**src/rtl/shiftreg_pkg.sv**
```systemverilog
// ----------------------------------------------------------------------------
// shiftreg_pkg
//
// Shared types for the universal shift register.
//   op_t    : operation code presented on the op port
//   state_t : control FSM states
//   is_shift: true for the two shifting operations
// ----------------------------------------------------------------------------
package shiftreg_pkg;

  typedef enum logic [1:0] {
    OP_HOLD = 2'b00,
    OP_LOAD = 2'b01,
    OP_SHR  = 2'b10,
    OP_SHL  = 2'b11
  } op_t;

  typedef enum logic {
    ST_IDLE = 1'b0,
    ST_BUSY = 1'b1
  } state_t;

  function automatic logic is_shift(input op_t op);
    return (op == OP_SHR) || (op == OP_SHL);
  endfunction

endpackage

```
**src/rtl/shiftreg_step_ctr.sv**
```systemverilog
// ----------------------------------------------------------------------------
// shiftreg_step_ctr
//
// Down-counter of shift steps still to be performed after the current edge.
//
// Ports:
//   clk       in  1   clock, rising edge
//   reset     in  1   synchronous active-high reset, clears the counter
//   load      in  1   load load_val (takes priority over decrement)
//   load_val  in  CW  value to load
//   decrement in  1   count down by one (saturates at zero)
//   last      out 1   exactly one step remains
// ----------------------------------------------------------------------------
module shiftreg_step_ctr #(
  parameter int unsigned CW = 4
) (
  input  logic          clk,
  input  logic          reset,
  input  logic          load,
  input  logic [CW-1:0] load_val,
  input  logic          decrement,
  output logic          last
);

  logic [CW-1:0] cnt_q;

  always_ff @(posedge clk) begin
    if (reset) begin
      cnt_q <= '0;
    end else if (load) begin
      cnt_q <= load_val;
    end else if (decrement && (cnt_q != '0)) begin
      cnt_q <= cnt_q - CW'(1);
    end
  end

  assign last = (cnt_q == CW'(1));

endmodule

```
**src/rtl/univ_shift_register.sv**
```systemverilog
// ----------------------------------------------------------------------------
// univ_shift_register
//
// Universal shift register with valid/ready operation handshake. An accepted
// SHR/SHL of N steps shifts once on the accepting edge and once per edge
// afterwards; done pulses for one cycle after the final step (or after an
// accepted HOLD/LOAD/zero-count shift).
//
// Optional feature: define SHIFTREG_ROTATE_EN to add the rotate input. When
// rotate is high at acceptance, every shift of that operation feeds the bit
// leaving the register back in at the other end instead of ser_in.
//
// Ports:
//   clk        in  1      clock, rising edge
//   reset      in  1      synchronous active-high reset
//   op         in  2      00 HOLD, 01 LOAD, 10 SHR (toward bit 0), 11 SHL
//   op_valid   in  1      operation request
//   op_ready   out 1      high while idle (operation can be accepted)
//   count      in  CW     number of shift steps
//   load_data  in  WIDTH  parallel load value
//   ser_in     in  1      serial input (MSB on SHR, LSB on SHL)
//   rotate     in  1      rotate instead of serial input (SHIFTREG_ROTATE_EN)
//   q          out WIDTH  register contents
//   ser_out    out 1      bit shifted out on the most recent shift edge
//   done       out 1      one-cycle completion pulse
// ----------------------------------------------------------------------------
module univ_shift_register
  import shiftreg_pkg::*;
#(
  parameter int unsigned WIDTH = 8,
  parameter int unsigned CW    = $clog2(WIDTH) + 1
) (
  input  logic             clk,
  input  logic             reset,
  input  logic [1:0]       op,
  input  logic             op_valid,
  output logic             op_ready,
  input  logic [CW-1:0]    count,
  input  logic [WIDTH-1:0] load_data,
  input  logic             ser_in,
`ifdef SHIFTREG_ROTATE_EN
  input  logic             rotate,
`endif
  output logic [WIDTH-1:0] q,
  output logic             ser_out,
  output logic             done
);

  // --------------------------------------------------------------------------
  // Control state
  // --------------------------------------------------------------------------
  state_t state_q;
  logic   shl_q;     // direction of the operation in flight
  logic   done_q;
`ifdef SHIFTREG_ROTATE_EN
  logic   rot_q;     // rotate mode of the operation in flight
`endif

  // --------------------------------------------------------------------------
  // Acceptance decode
  // --------------------------------------------------------------------------
  op_t  op_in;
  logic accept;
  logic acc_shift;   // accepted shift that moves at least one step
  logic busy_shift;
  logic shift_en;
  logic load_en;
  logic ctr_load;    // operation needs more than the accepting edge
  logic last;

  assign op_in      = op_t'(op);
  assign op_ready   = (state_q == ST_IDLE);
  assign accept     = op_valid && op_ready;
  assign acc_shift  = accept && is_shift(op_in) && (count != '0);
  assign busy_shift = (state_q == ST_BUSY);
  assign shift_en   = acc_shift || busy_shift;
  assign load_en    = accept && (op_in == OP_LOAD);
  assign ctr_load   = acc_shift && (count > CW'(1));

  // --------------------------------------------------------------------------
  // Shift datapath (combinational next value)
  // --------------------------------------------------------------------------
  logic [WIDTH-1:0] q_q;
  logic             ser_out_q;
  logic             shift_left;
  logic             rot_now;
  logic             out_bit;
  logic             in_bit;
  logic [WIDTH-1:0] shifted;

  // On the accepting edge direction/rotate come straight from the inputs;
  // afterwards from the values latched at acceptance.
  assign shift_left = acc_shift ? (op_in == OP_SHL) : shl_q;

`ifdef SHIFTREG_ROTATE_EN
  assign rot_now = acc_shift ? rotate : rot_q;
`else
  assign rot_now = 1'b0;
`endif

  assign out_bit = shift_left ? q_q[WIDTH-1] : q_q[0];
  assign in_bit  = rot_now ? out_bit : ser_in;
  assign shifted = shift_left ? {q_q[WIDTH-2:0], in_bit} : {in_bit, q_q[WIDTH-1:1]};

  // --------------------------------------------------------------------------
  // Remaining-step counter: holds steps left after the current edge
  // --------------------------------------------------------------------------
  shiftreg_step_ctr #(
    .CW (CW)
  ) u_step_ctr (
    .clk       (clk),
    .reset     (reset),
    .load      (ctr_load),
    .load_val  (count - CW'(1)),
    .decrement (busy_shift),
    .last      (last)
  );

  // --------------------------------------------------------------------------
  // Control FSM with registered done
  // --------------------------------------------------------------------------
  always_ff @(posedge clk) begin
    if (reset) begin
      state_q <= ST_IDLE;
      shl_q   <= 1'b0;
      done_q  <= 1'b0;
`ifdef SHIFTREG_ROTATE_EN
      rot_q   <= 1'b0;
`endif
    end else begin
      done_q <= 1'b0;
      unique case (state_q)
        ST_IDLE: begin
          if (accept) begin
            shl_q <= (op_in == OP_SHL);
`ifdef SHIFTREG_ROTATE_EN
            rot_q <= rotate;
`endif
            if (ctr_load) begin
              state_q <= ST_BUSY;
            end else begin
              // HOLD, LOAD, zero-count and single-step shifts finish here
              done_q <= 1'b1;
            end
          end
        end
        ST_BUSY: begin
          // op_valid, op and count are ignored while busy
          if (last) begin
            state_q <= ST_IDLE;
            done_q  <= 1'b1;
          end
        end
        default: state_q <= ST_IDLE;
      endcase
    end
  end

  // --------------------------------------------------------------------------
  // q datapath
  // --------------------------------------------------------------------------
  always_ff @(posedge clk) begin
    if (reset) begin
      q_q       <= '0;
      ser_out_q <= 1'b0;
    end else if (load_en) begin
      q_q <= load_data;
    end else if (shift_en) begin
      q_q       <= shifted;
      ser_out_q <= out_bit;
    end
  end

  assign q       = q_q;
  assign ser_out = ser_out_q;
  assign done    = done_q;

endmodule
```
**config.mk**
```make
export PLATFORM = asap7
export DESIGN_NAME = univ_shift_register
export DESIGN_NICKNAME = d
export VERILOG_FILES = /design/src/rtl/shiftreg_pkg.sv /design/src/rtl/shiftreg_step_ctr.sv /design/src/rtl/univ_shift_register.sv
export SDC_FILE = /design/constraint.sdc
export NUM_CORES = 1
export LEC_CHECK = 0
export BUFFER_PORTS_ARGS = -buffer_cell BUFx2_ASAP7_75t_R
export CORE_ASPECT_RATIO = 1.5
export CORE_MARGIN = 2.5
export CORE_UTILIZATION = 50
export CORNER = TC
export DETAILED_ROUTE_END_ITERATION = 12
export PLACE_DENSITY = 0.81
export SLEW_MARGIN = 0
export SYNTH_ARGS = -nofsm -noshare
export SYNTH_HDL_FRONTEND = slang
export SYNTH_SLANG_ARGS = --single-unit
```
**constraint.sdc**
```tcl
# times in ps, capacitances in fF
create_clock -name clk -period 300 [get_ports clk]
set_input_delay 60 -clock clk [delete_from_list [all_inputs] [get_ports clk]]
set_output_delay 60 -clock clk [all_outputs]
set_load 0.5 [all_outputs]
```
======== Word level (Yosys, flattened, before mapping) ========
Index checks and enable logic that the tools add are counted.
operators by class
  add/subtract/negate cells ............... 2
  order comparisons ....................... 1
  equal/unequal tests ..................... 4
  muxes and demuxes ....................... 15
  bitwise logic cells ..................... 2
  reduce and logical (&&, ||, !) cells .... 14
operators by type and width
  operator               count
  $mux W8                3
  $mux W1                8
  $mux W4                2
  $reduce_bool A4 Y1     2
  $sub A4 B1 Y4 const B  2
  $logic_and A1 B1 Y1    6
  $eq A2 B2 Y1 const B   2
  $eq A4 B1 Y1 const B   1
  $gt A4 B1 Y1 const B   1
  $pmux W1 S2            2
  $reduce_and A2 Y1      2
  $reduce_bool A2 Y1     2
  $eq A2 B1 Y1 const B   1
  $logic_or A1 B1 Y1     2
  $not A1 Y1             2
word-level totals
  flip-flop bits (word level) ............. 16
  input bits .............................. 18
  output and inout bits ................... 11
  word-level logic and storage cells ...... 44

======== Depth between registers and ports, before layout ========
Gate-level depths: netlist of run 1.
  depth in word-level cells ............... 8
  mapped depth ............................ 7
  mapped depth without buffers ............ 5

======== Modules after synthesis ========
A second synthesis of run 1 with hierarchy kept.
second synthesis, totals
  cells, all modules ...................... 169
  area total of the unflattened synthesis .. 20.558 um^2
by module, submodules not included
  module               instances  cells an instance  area an instance (um^2)
  univ_shift_register  1          140                17.102
  shiftreg_step_ctr    1          29                 3.455

======== Worst setup path before layout of run 1 ========
Ideal clock, no wire load.
  kind .................................... input port to flip-flop
  from .................................... input count[3]
  to ...................................... register ser_out_q, in the netlist ser_out
  arrival ................................. 231.5 ps
  data required time ...................... 279.2 ps
  setup slack ............................. 47.8 ps
  stages .................................. 5
  path through ............................ OR4x2 -> AOI21x1 -> NOR2x2 -> AO221x1 -> OAI21x1
between the ends
  cells in the longest elaborated chain, start to end .. 4
  elaborated cells between the ends (all ways) .. 6
  classes of those cells .................. 2 x mux; 4 x reduce/logical
ends and longest elaborated chain
  what                                           RTL line                                              RTL
  start: declaration                             univ_shift_register.sv:38                             input logic [CW-1:0] count,
  $reduce_bool A4 Y1 (*)                         univ_shift_register.sv:74                             assign acc_shift = accept && is_shift(op_in) && (count != '0);
  $logic_and A1 B1 Y1 (*)                        univ_shift_register.sv:74
  $mux W1 or $logic_or A1 B1 Y1 (tied branches)  univ_shift_register.sv:93, univ_shift_register.sv:76
  $mux W1 or $reduce_and A2 Y1 (tied branches)   -
  end signal: assignment                         univ_shift_register.sv:170                            ser_out_q <= out_bit;
  end: declaration                               univ_shift_register.sv:84                             logic ser_out_q;
Mark *: on every way between the ends. The rest lies on a longest branch, timed or not.
A chain may end at the register's enable or synchronous reset.

======== Worst setup path after layout of run 1 ========
  from .................................... register state_q, in the netlist busy_shift
  to ...................................... register q_q[1], in the netlist q[1]
between the ends
  cells in the longest elaborated chain, start to end .. 8
  elaborated cells between the ends (all ways) .. 11
  classes of those cells .................. 4 x mux; 1 x bitwise; 6 x reduce/logical
ends and longest elaborated chain
  what                              RTL line                    RTL
  start: declaration                univ_shift_register.sv:52   state_t state_q;
  start signal: assignment          univ_shift_register.sv:124  state_q <= ST_IDLE;
  start signal: assignment          univ_shift_register.sv:140  state_q <= ST_BUSY;
  start signal: assignment          univ_shift_register.sv:150  state_q <= ST_IDLE;
  $not A1 Y1 (no line)              -
  $logic_and A1 B1 Y1               univ_shift_register.sv:73   assign accept = op_valid && op_ready;
  $logic_and A1 B1 Y1 (2 in a row)  univ_shift_register.sv:74
  $mux W1                           univ_shift_register.sv:93   assign shift_left = acc_shift ? (op_in == OP_SHL) : shl_q;
  $mux W8                           univ_shift_register.sv:103  assign shifted = shift_left ? {q_q[WIDTH-2:0], in_bit} : {in_bit, q_q[WIDTH-1:1]};
  $mux W8                           univ_shift_register.sv:168  end else if (shift_en) begin
  $mux W8                           univ_shift_register.sv:166  end else if (load_en) begin
  end signal: assignment            univ_shift_register.sv:167  q_q <= load_data;
  end signal: assignment            univ_shift_register.sv:169  q_q <= shifted;
  end: declaration                  univ_shift_register.sv:83   logic [WIDTH-1:0] q_q;
Several ways; a longest one is shown, not always the timed one. The select of a mux whose other input is x is not followed.

==> flow_metrics.env, run 1 <==
export IMPL_n_fill_cell=179
export IMPL_vdd_ir_drop_max_uv=5050
export IMPL_cp_data_arrival_time_ps=315
export IMPL_cts_tree="done"
export IMPL_layout_drive_gt1_share_pct=47.7
export IMPL_cts_setup_buffers=0
export IMPL_synth_top_area_share_pct=31.4
export IMPL_row_count=23
export IMPL_yosysMostFrequentCell="OA21x2"
export IMPL_dp_hpwl_um=296
export IMPL_clock_sinks=16
export IMPL_max_clock_freq_mhz=3680
export IMPL_antenna_left=0
export IMPL_hold_viol=0
export IMPL_wl_per_cell_um=1.76
export IMPL_final_nets=172
export IMPL_dr_total_vias=1212
export IMPL_path_clk_slew_ps=30
export IMPL_cp_slowest_cell="DFFHQNx1"
export IMPL_use_m3_pct=8.54
export IMPL_synth_cells=123
export IMPL_setup_worst_path_end_class="flop"
export IMPL_start_util_pct=54.7
export IMPL_grt_ovfl_total=0
export IMPL_core_sq_um=27.2
export IMPL_leakage_nw=16.1
export IMPL_grt_pass1_vias=1197
export IMPL_cpPeakStageDelay_ps=83
export IMPL_grtUsageTotal_pct=3.90
export IMPL_top_usage_layer="M3"
export IMPL_avgSynthCellArea_sq_um=0.121
export IMPL_die_w_um=9.45
export IMPL_finalWirelength_um=351
export IMPL_die_h_um=11.7
export IMPL_synthDistinctLibCells=25
export IMPL_crit_chain="AND3x4 > AOI21x1 > NOR2x2 > OA211x2 > OA21x2"
export IMPL_design_die_area_sq_um=110
export IMPL_io_pins=29
export IMPL_cap_viol_max_count=0
export IMPL_grt_first_pass_wirelength_um=550
export IMPL_syn2layout_area_growth_pct=23.8
export IMPL_seq_area_frac_synth_pct=31.4
export IMPL_cts_hold_fix_buffers=0
export IMPL_use_m2_pct=6.39
export IMPL_rsz0062_at_grt="no"
export IMPL_drt_pass1_iter_count=2
export IMPL_synthesis_area_sq_um=14.9
export IMPL_cts_path_max_buffers=2
export IMPL_viasPerCell=6.09
export IMPL_setup_tns_ps=0
export IMPL_relSlewSlack_pct=73.4
export IMPL_antennaDiodeCount=0
export IMPL_synthFlopType="DFFHQNx1"
export IMPL_drv_slew=0
export IMPL_hp_class="primary input to flop"
export IMPL_startpoint_type="flop"
export IMPL_finalSetupViolCount=0
export IMPL_hold_slack_ps=33.1
export IMPL_h_tree_depth=1
export IMPL_yosys_area_top_type="DFFHQNx1"
export IMPL_io_buffers=28
export IMPL_crit_type="flop to flop"
export IMPL_required_ps=343
export IMPL_grt_max_degree=13
export IMPL_status="finished, final reports clean"
export IMPL_grt_use_m4_pct=2.19
export IMPL_crit_path_max_fanout=10
export IMPL_min_period_over_period_pct=90.5
export IMPL_synthesis_nets=141
export IMPL_remaining_drc_errors=0
export IMPL_synth_warnings=1
export IMPL_synthTopCellsByArea="DFFHQNx1 31%, OA21x2 12%, OA211x2 8.6%, OR3x1 6.5%, AOI21x1 4.7%"
export IMPL_drtIter0Drc=38
export IMPL_finClkSkew_ps=3.43
export IMPL_tightestPinTransition_ps=85.0
export IMPL_clock_latency_ps=45
export IMPL_cts_root_buffer="BUFx2"
export IMPL_fin_crit_ps=271
export IMPL_ys_async_sr_fraction_pct=0
export IMPL_cts_resized=0
export IMPL_place_congestion=0.494
export IMPL_synth_seq_cells=16
export IMPL_p_per_area_nw_per_um2=9080
export IMPL_cts_buffers=3
export IMPL_synthTopCellsByCount="17 x OA21x2, 16 x DFFHQNx1, 16 x INVx1"
[worst paths after layout]
kind / startpoint / to / slack [ps] / cells after the start
setup / recovery: busy_shift / q[1] / 29 / 5
setup reg to reg: busy_shift / q[1] / 29 / 5
hold / removal: reset / done / 33 / 2
hold reg to reg: ser_out / ser_out / 65 / 2
[where the power goes]
group	leakage, nW	internal, mW	total, mW	switching, mW
Clock	0.341	0.0164	0.0374	0.0210
Sequential	3.59	0.0713	0.0776	0.00631
Combinational	12.2	0.0286	0.0521	0.0236
Total	16.1	0.116	0.167	0.0508
[metrics by stage]
stage	instances	setup slack [ps]	util, %	total power [mW]	instance area, sq um
4_1_cts	199	29.3	67.7	0.168	18.4
3_3_place_gp	195	20.5	66.5	0.132	18.1
2_1_floorplan	123	47.8	-	0.118	14.9
6_report	199	28.5	67.7	0.167	18.4
5_1_grt	199	20.3	67.7	0.172	18.4
3_5_place_dp	195	16.4	66.5	0.133	18.1
[layer usage]
metal	routed length, um	share of wire [%]	vias to the layer above
M1	-	-	494
M2	111	32	637
M3	184	52	60
M4	36	10	19
M5	19	5.4	2
M6	0	0	0
M7	0	0	-
[state kept, by name (all words and copies together), names as in the netlist]
register,flops
done,1
shl_q,1
q,8
busy_shift,1
ser_out,1
u_step_ctr.cnt_q,4
[cells in the final DEF, fill, tap and decap left out, drive strengths merged]
master  count
AND2        1
AND3        7
AND4        3
AO21        6
AO221       1
AOI21       6
BUF        36
DFFHQN     16
INV        16
NAND2       4
NAND3       2
NOR2        5
OA21       17
OA211      11
OAI21       6
OR2         2
OR3        11
OR4         1
XNOR2       1
XOR2        1
[cells by family after synthesis]
family	Yosys count	share of synthesized area, %
AO/OA/AOI/OAI	47	34.2
XOR/XNOR	2	2.16
flip-flops	16	31.4
AND/OR/NAND/NOR	36	23.9
buffers and inverters	22	8.24
[critical path, delay by kind of cell (launching register included)]
kind,cells,cell delay (ps)
AO/OA/AOI/OAI,3,103
flip-flops,1,83
AND/OR/NAND/NOR,2,81
[layout make-up]
type,instances,area (sq um),area share [%]
Timing Repair Buffer,32,2.39,13.0
Multi-Input combinational cell,85,8.97,48.7
Sequential cell,16,4.67,25.4
Clock buffer,4,0.335,1.82
Tap cell,46,1.34,7.29
Inverter,16,0.700,3.80
Note: power is estimated with default switching activity, not from simulation.
==> run 2, diff against run 1 <==
Settings changed: CTS_BUF_LIST set to BUFx16f_ASAP7_75t_R.
==> run 2 against run 1 <==
  * First-iteration DRC count decreased by 13%
  * Clock power increased to 2.6 times the previous value
  * Die area unchanged
  * Non-clock buffer count unchanged
  * Global-route usage increased by 0.076 points
  * Total power increased by 37%
  * Sequential share of layout area decreased by 0.91 points
  * Largest power group is now clock
==> flow_metrics.env, run 2 (same netlist as run 1, synthesis figures left out) <==
export IMPL_status="finished, final reports clean"
export IMPL_cts_root_buffer="BUFx16f"
export IMPL_p_comb_share_pct=22.8
export IMPL_cap_viol_max_count=0
export IMPL_routedLengthm2_um=114
export IMPL_p_seq_share_pct=34.5
export IMPL_relSlewSlack_pct=73.2
export IMPL_cts_setup_buffers=0
export IMPL_design_die_area_sq_um=110
export IMPL_layout_drive_gt1_share_pct=47.7
export IMPL_stdcell_count=199
export IMPL_wl_per_cell_um=1.79
export IMPL_antennaDiodeCount=0
export IMPL_start_util_pct=54.7
export IMPL_p_sw_share_pct=25.2
export IMPL_cts_tree="done"
export IMPL_drtIter0Drc=33
export IMPL_vdd_ir_drop_max_uv=7290
export IMPL_p_per_area_nw_per_um2=12000
export IMPL_cp_data_arrival_time_ps=303
export IMPL_row_count=23
export IMPL_min_period_over_period_pct=90.4
export IMPL_crit_path_max_fanout=10
export IMPL_h_tree_depth=1
export IMPL_hold_viol=0
export IMPL_fin_crit_ps=271
export IMPL_grt_max_degree=13
export IMPL_grt_ovfl_total=0
export IMPL_setup_worst_path_end_class="flop"
export IMPL_io_buffers=28
export IMPL_final_cell_mix="28 x BUFx2, 17 x OA21x2, 16 x INVx1, 16 x DFFHQNx1"
export IMPL_dp_hpwl_um=296
export IMPL_die_w_um=9.45
export IMPL_clkPwrFrac_pct=42.7
export IMPL_final_common_cell="BUFx2"
export IMPL_n_fill_cell=165
export IMPL_max_clock_freq_mhz=3690
export IMPL_power_total_mw=0.229
export IMPL_place_congestion=0.494
export IMPL_syn2layout_area_growth_pct=28.5
export IMPL_cts_hold_fix_buffers=0
export IMPL_clock_sinks=16
export IMPL_clock_latency_ps=36
export IMPL_setup_tns_ps=0
export IMPL_hp_class="primary input to flop"
export IMPL_required_ps=331
export IMPL_largest_reg_flops=8
export IMPL_drv_slew=0
export IMPL_finalWirelength_um=357
export IMPL_core_sq_um=27.2
export IMPL_antenna_left=0
export IMPL_dr_wl_m3_um=182
export IMPL_dp_cells=195
export IMPL_grt_pass1_vias=1196
export IMPL_cts_path_max_buffers=2
export IMPL_viasPerCell=6.16
export IMPL_remaining_drc_errors=0
export IMPL_drt_pass1_iter_count=2
export IMPL_rsz0062_at_grt="no"
export IMPL_tightestPinTransition_ps=85.8
export IMPL_leakage_nw=17.4
export IMPL_hold_slack_ps=47.6
export IMPL_power_net_switching_mw=0.0578
export IMPL_finClkSkew_ps=1.59
export IMPL_wl_m4_um=40
export IMPL_final_nets=172
export IMPL_cts_buffers=3
export IMPL_dr_total_vias=1226
export IMPL_grtUsageTotal_pct=3.97
export IMPL_startpoint_type="flop"
export IMPL_finalSetupViolCount=0
export IMPL_crit_type="flop to flop"
export IMPL_die_h_um=11.7
export IMPL_grt_first_pass_wirelength_um=556
export IMPL_path_clk_slew_ps=10
export IMPL_io_pins=29
export IMPL_cts_resized=0
export IMPL_internal_power_mw=0.171
run 2: cell types whose count changed in the layout (fill, tap and decap cells not counted):
cell | before | now
BUFx16f | 0 | 3
BUFx2 | 31 | 28
BUFx4f | 1 | 0
INVx2 | 0 | 1
run 2: power by group through the flow:
stage | clock (mW) | sequential [mW] | combinational, mW
after floorplan | 0 | 0.0787 | 0.0394
after global placement | 0 | 0.0803 | 0.0516
after detailed placement | 0 | 0.0803 | 0.0523
after CTS | 0.0980 | 0.0791 | 0.0526
after global routing | 0.101 | 0.0794 | 0.0549
final | 0.0978 | 0.0790 | 0.0522
run 2: worst max-delay path, stage by stage, from the launching register on:
cell and delay [ps]:
DFFHQNx1 77, AND3x4 45, AOI21x1 39, NOR2x2 37, OA211x2 40, OA21x2 24
run 2: worst paths after layout:
check	startpoint	end	slack, ps	depth (start not counted)
worst min-delay path	reset	done	48	2
worst max register to register	busy_shift	q[1]	29	5
worst max-delay path	busy_shift	q[1]	29	5
worst min register to register	ser_out	ser_out	66	2
run 2: area by class of cell:
type                       instances  area (sq um)  area share [%]
multi-input combinational         85          8.97            47.0
sequential                        16          4.67            24.4
timing repair buffer              32          2.39            12.5
tap                               46          1.34            7.03
clock buffer                       3         0.962            5.04
inverter                          16         0.700            3.67
clock inverter                     1        0.0583           0.306
run 2: per-stage QoR:
| stage | setup WS (ps) | utilization, % | area (sq um) |
|---|---|---|---|
| after detailed placement | 16.4 | 66.5 | 18.1 |
| after CTS | 32.5 | 70.3 | 19.1 |
| after floorplan | 47.8 | - | 14.9 |
| after global placement | 20.5 | 66.5 | 18.1 |
| after global routing | 24.0 | 70.3 | 19.1 |
| final | 28.9 | 70.3 | 19.1 |
run 2: layer usage:
layer,GRT usage [%],up-vias,part of all wire [%]
M1,-,494,-
M2,6.87,634,32
M3,8.37,78,51
M4,2.30,18,11
M5,1.72,2,5.3
M6,0,0,0
M7,0,-,0
==> run 3, diff against run 2 <==
Settings changed: BUFFER_PORTS_ARGS -buffer_cell BUFx2_ASAP7_75t_R to not set, DONT_BUFFER_PORTS set to 1, PLACE_DENSITY 0.81 to 0.73.
==> run 3 against run 2 <==
  * Register-to-register slack improved by 9 ps
  * Total power fell by 4.6%
  * Final area fell by 11%
  * Setup slack improved by 9.3 ps
  * Sequential share of layout area rose by 3.0 points
  * Critical endpoint unchanged
==> flow_metrics.env, run 3 (same netlist as run 1, synthesis figures left out) <==
export IMPL_status="finished, final reports clean"
export IMPL_grt_first_pass_wirelength_um=526
export IMPL_start_util_pct=54.7
export IMPL_reg2reg_setup_slack_ps=38
export IMPL_hp_class="primary input to flop"
export IMPL_h_tree_depth=1
export IMPL_row_count=23
export IMPL_fin_crit_ps=262
export IMPL_layout_drive_gt1_share_pct=35.5
export IMPL_cts_tree="done"
export IMPL_path_clk_slew_ps=10
export IMPL_hold_viol=0
export IMPL_timing_rr_end="q[1]"
export IMPL_dp_slack_ps=32.8
export IMPL_finalSetupViolCount=0
export IMPL_final_nets=143
export IMPL_grt_pass1_vias=1072
export IMPL_drt_pass1_iter_count=2
export IMPL_max_clock_freq_mhz=3820
export IMPL_cts_buffers=3
export IMPL_tightestPinTransition_ps=100
export IMPL_p_per_area_nw_per_um2=12800
export IMPL_io_pins=29
export IMPL_cts_hold_fix_buffers=0
export IMPL_die_w_um=9.45
export IMPL_power_total_mw=0.218
export IMPL_antenna_left=0
export IMPL_cp_slowest_cell="DFFHQNx1"
export IMPL_setup_ws_ps=38.2
export IMPL_grt_max_degree=13
export IMPL_io_buffers=0
export IMPL_hold_path_end="done"
export IMPL_core_sq_um=27.2
export IMPL_final_cell_mix="17 x OA21x2, 16 x INVx1, 16 x DFFHQNx1"
export IMPL_syn2layout_area_growth_pct=14.5
export IMPL_final_common_cell="OA21x2"
export IMPL_crit_type="flop to flop"
export IMPL_vdd_ir_drop_max_uv=7370
export IMPL_cts_path_max_buffers=2
export IMPL_finalWirelength_um=355
export IMPL_startpoint_type="flop"
export IMPL_cts_resized=0
export IMPL_hold_slack_ps=20.8
export IMPL_cp_data_arrival_time_ps=293
export IMPL_cpPeakStageDelay_ps=69
export IMPL_crit_chain="AND3x4 > AOI21x1 > NOR2x2 > OA211x2 > OA21x2"
export IMPL_min_period_over_period_pct=87.3
export IMPL_worst_r2r_cell_count=5
export IMPL_grtUsageTotal_pct=3.85
export IMPL_place_congestion=0.498
export IMPL_hp_start="reset"
export IMPL_clock_sinks=16
export IMPL_setup_worst_path_end_class="flop"
export IMPL_drv_slew=0
export IMPL_wl_per_cell_um=2.09
export IMPL_cts_setup_buffers=0
export IMPL_largest_reg_flops=8
export IMPL_required_ps=331
export IMPL_antennaDiodeCount=0
export IMPL_relSlewSlack_pct=68.6
export IMPL_design_die_area_sq_um=110
export IMPL_hold_depth=1
export IMPL_rr_startpoint="busy_shift"
export IMPL_clock_latency_ps=36
export IMPL_finClkSkew_ps=1.55
export IMPL_dr_total_vias=1100
export IMPL_drtIter0Drc=25
export IMPL_setup_tns_ps=0
export IMPL_viasPerCell=6.47
export IMPL_crit_path_max_fanout=10
export IMPL_cap_viol_max_count=0
export IMPL_grt_ovfl_total=0
export IMPL_die_h_um=11.7
export IMPL_remaining_drc_errors=0
export IMPL_leakage_nw=15.1
export IMPL_cts_root_buffer="BUFx16f"
export IMPL_rsz0062_at_grt="no"
export IMPL_dp_hpwl_um=287
run 3: worst max path at each step:
| stage | end | slack [ps] | startpoint |
|---|---|---|---|
| finish | q[1] | 38 | busy_shift |
| global route | q[1] | 29 | busy_shift |
| CTS | q[1] | 40 | busy_shift |
| detailed placement | ser_out | 33 | count[3] |
| global placement | ser_out | 37 | count[3] |
| floorplan | ser_out | 48 | count[3] |
run 3: cell type report:
type                    count  area (sq um)
repair buffers              3         0.321
flip-flops and latches     16          4.67
fillers                   155          10.1
inverters                  16         0.700
clock inverters             1        0.0583
well taps                  46          1.34
clock buffers               3         0.962
multi-input cells          85          8.97
run 3: critical path: cells and delay by family, from the launching register on:
kind             cells  cell delay, ps
flip-flops           1              69
AND/OR/NAND/NOR      2              79
AO/OA/AOI/OAI        3             107
run 3: metal layers:
| layer | part of all wire (%) | wire length [um] | track usage (%) | vias to the layer above |
|---|---|---|---|---|
| M7 | 0 | 0 | 0 | - |
| M6 | 0 | 0 | 0 | 0 |
| M5 | 12 | 41 | 2.82 | 2 |
| M4 | 11 | 39 | 2.15 | 25 |
| M3 | 50 | 179 | 8.18 | 74 |
| M2 | 26 | 94 | 5.66 | 563 |
| M1 | - | - | - | 436 |
run 3: stage by stage:
step           area [sq um]  utilization, %  instances
3_5_place_dp           16.0            58.9        166
3_3_place_gp           16.0            58.9        166
4_1_cts                17.0            62.6        170
6_report               17.0            62.6        170
2_1_floorplan          14.9               -        123
5_1_grt                17.0            62.6        170
run 3: report_power, final:
| part | internal [mW] | leakage [nW] | switching (mW) |
|---|---|---|---|
| sequential | 0.0727 | 3.59 | 0.00595 |
| clock | 0.0700 | 1.59 | 0.0272 |
| combinational | 0.0224 | 9.97 | 0.0201 |
